[src/rtl/demux_pkg.sv]
// Shared route-code constants and slot state encoding for the 1:2 stream demultiplexer.
package demux_pkg;

   localparam int unsigned SEL_W = 2;
   localparam int unsigned CNT_W = 8;

   localparam logic [SEL_W-1:0] SEL_A    = 2'b00;
   localparam logic [SEL_W-1:0] SEL_B    = 2'b01;
   localparam logic [SEL_W-1:0] SEL_BOTH = 2'b10;
   localparam logic [SEL_W-1:0] SEL_DROP = 2'b11;

   typedef enum logic {
      ST_EMPTY = 1'b0,
      ST_FULL  = 1'b1
   } slot_state_t;

   // Route code steers a beat into output A (either alone or as part of a broadcast).
   function automatic logic sel_hits_a(input logic [SEL_W-1:0] sel);
      return (sel == SEL_A) || (sel == SEL_BOTH);
   endfunction

   function automatic logic sel_hits_b(input logic [SEL_W-1:0] sel);
      return (sel == SEL_B) || (sel == SEL_BOTH);
   endfunction

endpackage

[src/rtl/demux_slot.sv]
// One-entry output holding register: EMPTY/FULL with same-edge drain and refill.
module demux_slot
   import demux_pkg::*;
#(
   parameter int unsigned WIDTH = 16
) (
   input  logic             clk,
   input  logic             rst_n,
   input  logic             load,
   input  logic [WIDTH-1:0] data_in,
   input  logic             ready,
   output logic             valid,
   output logic [WIDTH-1:0] data_out,
   output logic             can_take_c,
   output logic             fire_c
);

   slot_state_t      state_q, state_d;
   logic [WIDTH-1:0] data_q, data_d;

   always_ff @(posedge clk or negedge rst_n) begin
      if (!rst_n) begin
         state_q <= ST_EMPTY;
         data_q  <= '0;
      end else begin
         state_q <= state_d;
         data_q  <= data_d;
      end
   end

   // A load always wins over a drain so the new payload replaces the departing one.
   always_comb begin
      state_d = state_q;
      data_d  = data_q;
      case (state_q)
         ST_EMPTY: begin
            if (load) begin
               state_d = ST_FULL;
               data_d  = data_in;
            end
         end
         ST_FULL: begin
            if (load) begin
               data_d = data_in;
            end else if (ready) begin
               state_d = ST_EMPTY;
            end
         end
         default: state_d = ST_EMPTY;
      endcase
   end

   assign valid      = (state_q == ST_FULL);
   assign data_out   = data_q;
   assign can_take_c = (state_q == ST_EMPTY) || ready;
   assign fire_c     = (state_q == ST_FULL) && ready;

endmodule

[src/rtl/demux1_2.sv]
// Registered 1-to-2 stream demultiplexer with per-output holding slots.
// Optional delivered-beat counters CntA/CntB are built when DEMUX1_2_CNT_EN is defined.
module demux1_2
   import demux_pkg::*;
#(
   parameter int unsigned WIDTH = 16
) (
   input  logic             clk,
   input  logic             rst_n,
   input  logic [WIDTH-1:0] InData,
   input  logic [SEL_W-1:0] InSel,
   input  logic             InValid,
   output logic             InReady,
   output logic [WIDTH-1:0] OutA,
   output logic             OutAValid,
   input  logic             OutAReady,
   output logic [WIDTH-1:0] OutB,
   output logic             OutBValid,
   input  logic             OutBReady
`ifdef DEMUX1_2_CNT_EN
   ,
   output logic [CNT_W-1:0] CntA,
   output logic [CNT_W-1:0] CntB
`endif
);

   logic can_take_a, can_take_b;
   logic fire_a, fire_b;
   logic accept;
   logic load_a, load_b;

   // Broadcast needs both slots free so it never loads only one side.
   always_comb begin
      InReady = 1'b1;
      case (InSel)
         SEL_A:    InReady = can_take_a;
         SEL_B:    InReady = can_take_b;
         SEL_BOTH: InReady = can_take_a && can_take_b;
         SEL_DROP: InReady = 1'b1;
         default:  InReady = 1'b1;
      endcase
   end

   assign accept = InValid && InReady;
   assign load_a = accept && sel_hits_a(InSel);
   assign load_b = accept && sel_hits_b(InSel);

   demux_slot #(.WIDTH(WIDTH)) u_slot_a (
      .clk        (clk),
      .rst_n      (rst_n),
      .load       (load_a),
      .data_in    (InData),
      .ready      (OutAReady),
      .valid      (OutAValid),
      .data_out   (OutA),
      .can_take_c (can_take_a),
      .fire_c     (fire_a)
   );

   demux_slot #(.WIDTH(WIDTH)) u_slot_b (
      .clk        (clk),
      .rst_n      (rst_n),
      .load       (load_b),
      .data_in    (InData),
      .ready      (OutBReady),
      .valid      (OutBValid),
      .data_out   (OutB),
      .can_take_c (can_take_b),
      .fire_c     (fire_b)
   );

`ifdef DEMUX1_2_CNT_EN
   logic [CNT_W-1:0] cnt_a_q, cnt_b_q;

   // Delivered-beat counters wrap naturally at 8 bits.
   always_ff @(posedge clk or negedge rst_n) begin
      if (!rst_n) begin
         cnt_a_q <= '0;
         cnt_b_q <= '0;
      end else begin
         if (fire_a) cnt_a_q <= cnt_a_q + CNT_W'(1);
         if (fire_b) cnt_b_q <= cnt_b_q + CNT_W'(1);
      end
   end

   assign CntA = cnt_a_q;
   assign CntB = cnt_b_q;
`else
   // Handshake strobes only feed the counters; keep them tied off otherwise.
   logic unused_fire;
   assign unused_fire = fire_a ^ fire_b;
`endif

endmodule

[config.mk]
export PLATFORM = asap7
export DESIGN_NAME = demux1_2
export DESIGN_NICKNAME = d
export VERILOG_FILES = /design/src/rtl/demux_pkg.sv /design/src/rtl/demux_slot.sv /design/src/rtl/demux1_2.sv
export SDC_FILE = /design/constraint.sdc
export NUM_CORES = 1
export LEC_CHECK = 0
export BUFFER_PORTS_ARGS = -buffer_cell BUFx2_ASAP7_75t_R
export CELL_PAD_IN_SITES_DETAIL_PLACEMENT = 1
export CELL_PAD_IN_SITES_GLOBAL_PLACEMENT = 2
export CORE_MARGIN = 1.2
export CORE_UTILIZATION = 32
export CORNER = BC
export DETAILED_ROUTE_END_ITERATION = 7
export HOLD_SLACK_MARGIN = 10.0
export PLACE_DENSITY_LB_ADDON = 0.08
export REMOVE_ABC_BUFFERS = 1
export SYNTH_ARGS = -nofsm -noshare
export SYNTH_HDL_FRONTEND = slang
export SYNTH_HIERARCHICAL = 1
export SYNTH_MINIMUM_KEEP_SIZE = 0
export SYNTH_SLANG_ARGS = --single-unit
export TNS_END_PERCENT = 100
[constraint.sdc]
# times in ps, capacitances in fF
create_clock -name clk -period 210 [get_ports clk]
set_clock_uncertainty 20 [all_clocks]
set_input_delay 42 -clock clk [delete_from_list [all_inputs] [get_ports clk]]
set_output_delay 42 -clock clk [all_outputs]
set_load 3 [all_outputs]
==> impl_metrics.csv, run 1 <==
group,metric,value,unit
floorplanning,core_region_area,66.9,um^2
finish,stdcell_count,332,
clock_tree,cts_tree,"done",
sta,hold_violations,0,
floorplanning,die_w,10.7,um
floorplanning,row_count,30,
placed_design,gp_congestion,0.521,
logic_synthesis,avgSynthCellArea,0.145,um^2
sta,final.setup.worst_slack,-3.35,ps
sta,slew_headroom,65.3,%
clock_tree,clock_tree.buffer_depth,2,
finish,layout_common_cells,"81 x BUFx2, 34 x INVx1, 34 x DFFASRHQNx1, 34 x TIEHIx1, 31 x AND2x2",
clock_tree,root_buffer,"BUFx2",
finish,final_common_cell,"BUFx2",
status,status,"finished, violations left",
critical_path,start_kind,"register",
critical_path,worst_ep_required_time,148,ps
finish,area_delta_synth_final,44.0,%
finish,fillers,489,
finish,final-seq-area,12.9,um^2
min_path,holdCritPathClass,"input port to async pin",
sta,finalCritPeriodShare,102,%
finish,final_area,31.9,um^2
placed_design,place_area,29.4,um^2
critical_path,reg2reg_from,"u_slot_b/valid$_DFF_PN0_",
drt,drt_iter0_markers,27,
placed_design,place.detailed.hpwl,371,um
sta,setup_viol,1,
critical_path,critPathArrivalTime,151,ps
finish,antenna_cells,0,
drt,route.detailed.drc,0,
sta,fmax,4690,MHz
placed_design,pre_cts_ws,12.5,ps
logic_synthesis,yosys_warnings,34,
critical_path,end_kind,"output pin",
placed_design,placed_cells,303,
pwr,peakVddDrop,3.68,mV
critical_path,path_cells,"OR2x2, OA21x2, AO21x1, BUFx3",
finish,fin_nets,295,
floorplanning,start_util,33.1,%
drt,dr.pass1.iters,2,
flow_run,drv_cap,0,
critical_path,cp-startpoint,"u_slot_b/valid$_DFF_PN0_",
global_route,grt_pass1_vias,1744,
sta,tightest_slew,111,ps
sta,slew_viol_final,0,
critical_path,worstSetupPathType,"register to output pin",
drt,via_count,1673,
floorplanning,io_pins,58,
clock_tree,cts_buffers,5,
pwr,power_leakage,14.9,nW
pwr,power_density,22200,nW/um^2
clock_tree,cts_sinks,34,
sta,rsz0062_at_grt,"true",
global_route,grt.overflow.total,0,
clock_tree,path_clk_slew,24,ps
placed_design,io_buffers,57,
floorplanning,dieArea,115,um^2
finish,fin_util,47.7,%
clock_tree,clock_latency,37,ps
logic_synthesis,syn_inst,153,
global_route,grt_pass1_wl,819,um
drt,wl,504,um
pwr,power,0.707,mW
finish,drive_gt1_share,55.1,%
drt,viasPerCell,5.04,
status,violations,"negative setup slack",
clock_tree,cts_max_level,2,
critical_path,max_stage_delay,45,ps
logic_synthesis,synth_area,22.1,um^2
critical_path,worstPathMaxFanout,3,
critical_path,slowest_stage,"DFFASRHQNx1",
global_route,grt_max_degree,35,
finish,multi_input_area,6.90,um^2
global_route,grt_usage,5.77,%
floorplanning,die_h,10.7,um
drt,avgRoutedWirePerCell,1.52,um
sta,fin_crit,213,ps
drt,drtAntennaViolNets,0,
[state kept, by name, summed over array words and instances (netlist names)]
signal	count
u_slot_a/data_out	16
u_slot_a/valid	1
u_slot_b/data_out	16
u_slot_b/valid	1
[what timing repair did]
action / in CTS / in global routing
endpoints found under the setup margin: 1 / 1
endpoints found under the hold margin: 67 / 1
hold buffers: 19 / 1
setup buffers: 1 / 1
pin swaps: 1 / 1
resized for setup: 1 / 0
[through the flow]
| stage | setup TNS (ps) | hold slack [ps] |
|---|---|---|
| after floorplan | 0 | 5.10 |
| after global placement | 0 | 26.5 |
| after detailed placement | 0 | 27.5 |
| after CTS | -5.20 | 11.1 |
| after global routing | -8.75 | 12.8 |
| final | -3.35 | 9.84 |
[critical path, delay by kind of cell (launching register included)]
family	cells	cell delay (ps)
DFF	1	45
and+or+nand+nor	1	21
buffers and inverters	1	15
AOI/OAI and AO/OA	2	33
[layout make-up]
type	instances	area share (%)
Clock buffer	7	2.61
Inverter	38	5.48
Multi-Input combinational cell	75	21.6
Sequential cell	34	40.4
Tap cell	60	5.48
Tie cell	34	4.66
Timing Repair Buffer	84	19.7
[routing by layer]
layer  track usage [%]  routed length [um]  share of wire [%]
M7                   0                   0                  0
M4                2.19                  38                7.5
M6                   0                   0                  0
M5                2.87                  34                6.7
M3                11.4                 239                 47
M2                11.9                 193                 38
[where the power goes]
part | internal, mW | leakage, nW | total [mW] | switching [mW]
Combinational | 0.118 | 10.4 | 0.250 | 0.132
Sequential | 0.263 | 3.89 | 0.279 | 0.0160
Clock | 0.0962 | 0.674 | 0.178 | 0.0819
Total | 0.477 | 14.9 | 0.707 | 0.230
[path summary, 6_finish.rpt]
path                                               endpoint  slack (ps)  cells after the start
min reg2reg                u_slot_b/data_out[8]$_DFFE_PN0P_          28                      2
max in group asynchronous  u_slot_b/data_out[2]$_DFFE_PN0P_         134                      2
min                        u_slot_a/data_out[0]$_DFFE_PN0P_          10                      2
min in group clk           u_slot_a/data_out[9]$_DFFE_PN0P_          17                      4
max                                                 InReady          -3                      4
max reg2reg                u_slot_b/data_out[2]$_DFFE_PN0P_           9                      7
(Power assumes the default switching activity.)
==> run 2: changes to the inputs <==
Settings changed: PLACE_DENSITY_LB_ADDON 0.08 to 0.1.
==> impl_metrics.csv, run 2 (synthesis results as in run 1) <==
group,metric,value,unit
finish,drive_gt1_share,55.1,%
drt,drtAntennaViolNets,0,
placed_design,io_buffers,57,
status,status,"finished, violations left",
global_route,grt_pass1_wl,788,um
clock_tree,cts_buffers,5,
drt,wl_m4,39,um
global_route,grt.overflow.total,0,
sta,slew_viol_final,0,
clock_tree,clock_tree.buffer_depth,2,
floorplanning,die_h,10.7,um
drt,dr.pass1.iters,4,
pwr,p_sw,0.227,mW
finish,fillers,497,
drt,wl,481,um
pwr,pwr-share-clk,24.6,%
sta,hold_violations,0,
critical_path,worstPathMaxFanout,3,
critical_path,worstSetupPathType,"register to output pin",
sta,slew_headroom,65.6,%
sta,setup_viol,1,
clock_tree,cts_max_level,2,
finish,antenna_cells,0,
sta,fmax,4640,MHz
clock_tree,clock_latency,37,ps
critical_path,start_kind,"register",
clock_tree,path_clk_slew,23,ps
floorplanning,die_w,10.7,um
placed_design,gp_congestion,0.520,
sta,finalCritPeriodShare,103,%
global_route,grt_pass1_vias,1740,
pwr,peakVddDrop,4.03,mV
sta,rsz0062_at_grt,"true",
finish,fin_nets,294,
pwr,p_int,0.472,mW
sta,whs,11.3,ps
drt,viasPerCell,5.02,
sta,tightest_slew,110,ps
floorplanning,dieArea,115,um^2
floorplanning,row_count,30,
finish,stdcell_count,332,
pwr,power_frac_seq,39.9,%
floorplanning,core_region_area,66.9,um^2
global_route,grt_max_degree,35,
min_path,holdCritPathClass,"input port to register",
sta,final.setup.worst_slack,-5.38,ps
pwr,power,0.700,mW
clock_tree,cts_tree,"done",
drt,drt_iter0_markers,36,
drt,avgRoutedWirePerCell,1.45,um
finish,fin_util,47.5,%
drt,m3_length,222,um
status,violations,"negative setup slack",
critical_path,end_kind,"output pin",
sta,fin_crit,215,ps
flow_run,drv_cap,0,
drt,wl_m2,188,um
critical_path,worst_ep_required_time,148,ps
floorplanning,start_util,33.1,%
pwr,pwr-share-comb,35.6,%
clock_tree,root_buffer,"BUFx2",
pwr,swShare,32.5,%
finish,multi_input_area,6.90,um^2
clock_tree,cts_sinks,34,
critical_path,critPathArrivalTime,153,ps
floorplanning,io_pins,58,
placed_design,place.detailed.hpwl,358,um
placed_design,placed_cells,302,
global_route,grt_usage,5.53,%
drt,route.detailed.drc,0,
pwr,power_leakage,14.7,nW
finish,final_common_cell,"BUFx2",
finish,layout_common_cells,"81 x BUFx2, 34 x INVx1, 34 x DFFASRHQNx1, 34 x TIEHIx1, 31 x AND2x2",
drt,via_count,1666,
pwr,power_density,22000,nW/um^2
finish,final-seq-area,12.9,um^2
finish,area_delta_synth_final,43.5,%
run 2: area by class of cell:
| class | instances | share of cell area, % |
|---|---|---|
| Timing Repair Buffer | 83 | 19.4 |
| Tie cell | 34 | 4.68 |
| Inverter | 38 | 5.50 |
| Clock buffer | 8 | 2.66 |
| Sequential cell | 34 | 40.6 |
| Tap cell | 60 | 5.50 |
| Multi-Input combinational cell | 75 | 21.7 |
run 2: routing by layer:
layer  GRT usage [%]  part of all wire (%)
M6                 0                     0
M7                 0                     0
M5              2.42                   6.2
M3              10.9                    46
M2              11.2                    39
M4              2.58                   8.1
run 2: worst paths after layout:
check	from	to	slack, ps	depth (start not counted)
max in group asynchronous	rst_n	u_slot_b/data_out[10]$_DFFE_PN0P_	135	2
hold / removal	OutAReady	u_slot_a/valid$_DFF_PN0_	11	4
setup reg to reg	u_slot_a/valid$_DFF_PN0_	u_slot_b/data_out[8]$_DFFE_PN0P_	16	6
hold reg to reg	u_slot_b/data_out[8]$_DFFE_PN0P_	u_slot_b/data_out[8]$_DFFE_PN0P_	28	2
min in group asynchronous	rst_n	u_slot_b/valid$_DFF_PN0_	12	2
setup / recovery	u_slot_b/valid$_DFF_PN0_	InReady	-5	4
run 2: worst max-delay path, stage by stage (launching register included):
cell and delay, ps:
DFFASRHQNx1 46, OR2x2 21, OA21x2 18, AO21x1 15
BUFx3 15
run 2: power by group through the flow:
stage          Clock, mW  Combinational, mW  Sequential [mW]
2_1_floorplan          0              0.154            0.284
3_3_place_gp           0              0.241            0.285
3_5_place_dp           0              0.241            0.286
4_1_cts            0.175              0.253            0.279
5_1_grt            0.182              0.263            0.281
6_report           0.172              0.249            0.279
run 2: what timing repair did:
item / 4_1_cts / 5_1_grt
pin swaps: 1 / 1
endpoints found under the setup margin: 1 / 1
hold endpoints to repair: 67 / 0
setup buffers: 3 / 0
gates resized for setup: 1 / 0
hold buffers: 19 / 0
run 2: per-stage QoR:
step,setup WS [ps],TNS [ps],area [um^2]
5_1_grt,-11.5,-11.5,31.8
2_1_floorplan,12.4,0,23.0
3_5_place_dp,10.5,0,29.3
4_1_cts,-6.80,-6.80,31.8
6_report,-5.38,-5.38,31.8
3_3_place_gp,12.2,0,29.3
==> run 3: changes to the inputs <==
Settings changed: CORE_UTILIZATION 32 to 33, CTS_BUF_LIST from default to BUFx4_ASAP7_75t_R, REMOVE_ABC_BUFFERS 1 to default.
==> impl_metrics.csv, run 3 (synthesis results as in run 1) <==
group,metric,value,unit
floorplanning,die_h,10.6,um
sta,fmax,4600,MHz
pwr,power_leakage,14.7,nW
drt,drt_iter0_markers,3,
sta,setup_viol,1,
critical_path,reg2reg_from,"u_slot_a/valid$_DFF_PN0_",
clock_tree,root_buffer,"BUFx4",
critical_path,worstPathMaxFanout,3,
critical_path,worst_ep_required_time,148,ps
finish,area_delta_synth_final,43.2,%
floorplanning,io_pins,58,
critical_path,start_kind,"register",
finish,antenna_cells,0,
pwr,p_int,0.445,mW
critical_path,max_stage_delay,45,ps
finish,fin_nets,295,
status,status,"finished, violations left",
floorplanning,core_region_area,63.4,um^2
sta,fin_crit,218,ps
flow_run,drv_cap,0,
drt,dr.pass1.iters,2,
finish,drive_gt1_share,55.3,%
sta,rsz0062_at_grt,"true",
drt,m3_length,234,um
floorplanning,start_util,34.9,%
critical_path,critPathArrivalTime,156,ps
floorplanning,row_count,29,
clock_tree,cts_sinks,34,
drt,wl,492,um
clock_tree,clock_latency,41,ps
sta,final.setup.worst_slack,-7.53,ps
drt,via_count,1685,
placed_design,place.detailed.hpwl,361,um
critical_path,rr_worst_depth,6,
critical_path,r2r_setup_slack,16,ps
pwr,p_sw,0.235,mW
drt,highest_layer,"M5",
floorplanning,dieArea,112,um^2
clock_tree,cts_max_level,2,
global_route,grt_usage,5.64,%
sta,slew_viol_final,0,
global_route,grt_max_degree,35,
critical_path,worstSetupPathType,"register to output pin",
clock_tree,cts_buffers,5,
placed_design,pre_cts_ws,13.4,ps
finish,layout_common_cells,"77 x BUFx2, 34 x INVx1, 34 x DFFASRHQNx1, 34 x TIEHIx1, 31 x AND2x2",
sta,hold_violations,0,
pwr,pwr-share-comb,36.6,%
global_route,grt.overflow.total,0,
critical_path,slowest_stage,"DFFASRHQNx1",
drt,avgRoutedWirePerCell,1.49,um
drt,wl_m4,43,um
placed_design,io_buffers,57,
drt,route.detailed.drc,0,
global_route,grt_pass1_vias,1754,
placed_design,gp_congestion,0.515,
critical_path,reg2reg_to,"u_slot_b/data_out[8]$_DFFE_PN0P_",
finish,final_common_cell,"BUFx2",
sta,whs,8.96,ps
floorplanning,die_w,10.6,um
global_route,grt_pass1_wl,796,um
pwr,peakVddDrop,4.52,mV
clock_tree,cts_tree,"done",
clock_tree,clock_tree.buffer_depth,2,
pwr,swShare,34.6,%
critical_path,path_cells,"OR2x2, OA21x2, AO21x1, BUFx3",
finish,fillers,489,
pwr,power_frac_seq,41.2,%
clock_tree,path_clk_slew,17,ps
sta,slew_headroom,65.3,%
drt,wl_m2,187,um
critical_path,end_kind,"output pin",
pwr,power_density,21500,nW/um^2
drt,viasPerCell,5.09,
drt,drtAntennaViolNets,0,
sta,tightest_slew,111,ps
sta,finalCritPeriodShare,104,%
pwr,pwr-share-clk,22.2,%
status,violations,"negative setup slack",
min_path,holdCritPathClass,"input port to async pin",
[run 3: cell types whose count changed in the layout (fill, tap and decap cells not counted), sizes merged]
cell | previous run | this run
INV | 38 | 41
BUF | 91 | 89
[run 3: cell type report]
cell class | instances | area [um^2] | area share (%)
clock buffers | 5 | 0.510 | 1.61
clock inverters | 3 | 0.204 | 0.644
inverters | 38 | 1.75 | 5.52
multi-input cells | 75 | 6.90 | 21.7
flip-flops and latches | 34 | 12.9 | 40.6
well taps | 58 | 1.69 | 5.33
tie cells | 34 | 1.49 | 4.69
repair buffers | 84 | 6.28 | 19.8
[run 3: through the flow]
stage / util (%) / TNS (ps) / area (um^2) / cells / power, mW
2_1_floorplan: - / 0 / 23.5 / 185 / 0.443
3_3_place_gp: 46.2 / 0 / 29.3 / 300 / 0.527
3_5_place_dp: 46.2 / 0 / 29.3 / 300 / 0.527
4_1_cts: 49.9 / -8.43 / 31.6 / 330 / 0.686
5_1_grt: 50.0 / -11.8 / 31.7 / 331 / 0.706
6_report: 50.0 / -7.53 / 31.7 / 331 / 0.681
[run 3: critical path: cells and delay by family (launching register included)]
kind	cells	cell delay, ps
compound gates	2	33
simple gates	1	21
flops	1	45
buf+inv	1	15
[run 3: worst max path at each step]
| stage | end | slack [ps] | startpoint | cells after the start |
|---|---|---|---|---|
| CTS | InReady | -8 | u_slot_b/valid$_DFF_PN0_ | 4 |
| detailed placement | u_slot_b/data_out[8]$_DFFE_PN0P_ | 13 | OutAReady | 7 |
| global placement | u_slot_b/data_out[8]$_DFFE_PN0P_ | 15 | OutAReady | 7 |
| floorplan | u_slot_b/data_out[8]$_DFFE_PN0P_ | 24 | u_slot_a/valid$_DFF_PN0_ | 6 |
| finish | InReady | -8 | u_slot_b/valid$_DFF_PN0_ | 4 |
| global route | InReady | -12 | u_slot_b/valid$_DFF_PN0_ | 4 |
[run 3: layer usage]
| metal | GRT usage, % | vias to the layer above |
|---|---|---|
| M1 | - | 657 |
| M2 | 11.1 | 901 |
| M3 | 11.3 | 93 |
| M4 | 2.89 | 34 |
| M5 | 2.39 | 0 |
| M6 | 0 | 0 |
| M7 | 0 | - |
[run 3: repair_timing]
item | CTS | global route
setup buffers | 1 | 1
pin swaps | 1 | 1
resized for setup | 1 | 0
endpoints found under the setup margin | 1 | 1
endpoints found under the hold margin | 68 | 0
hold buffers | 21 | 0
[run 3: power by group through the flow]
| stage | logic [mW] | clock network (mW) | registers (mW) |
|---|---|---|---|
| final | 0.249 | 0.151 | 0.280 |
| after global routing | 0.264 | 0.160 | 0.282 |
| after CTS | 0.252 | 0.153 | 0.281 |
| after detailed placement | 0.241 | 0 | 0.286 |
| after global placement | 0.241 | 0 | 0.285 |
| after floorplan | 0.159 | 0 | 0.284 |
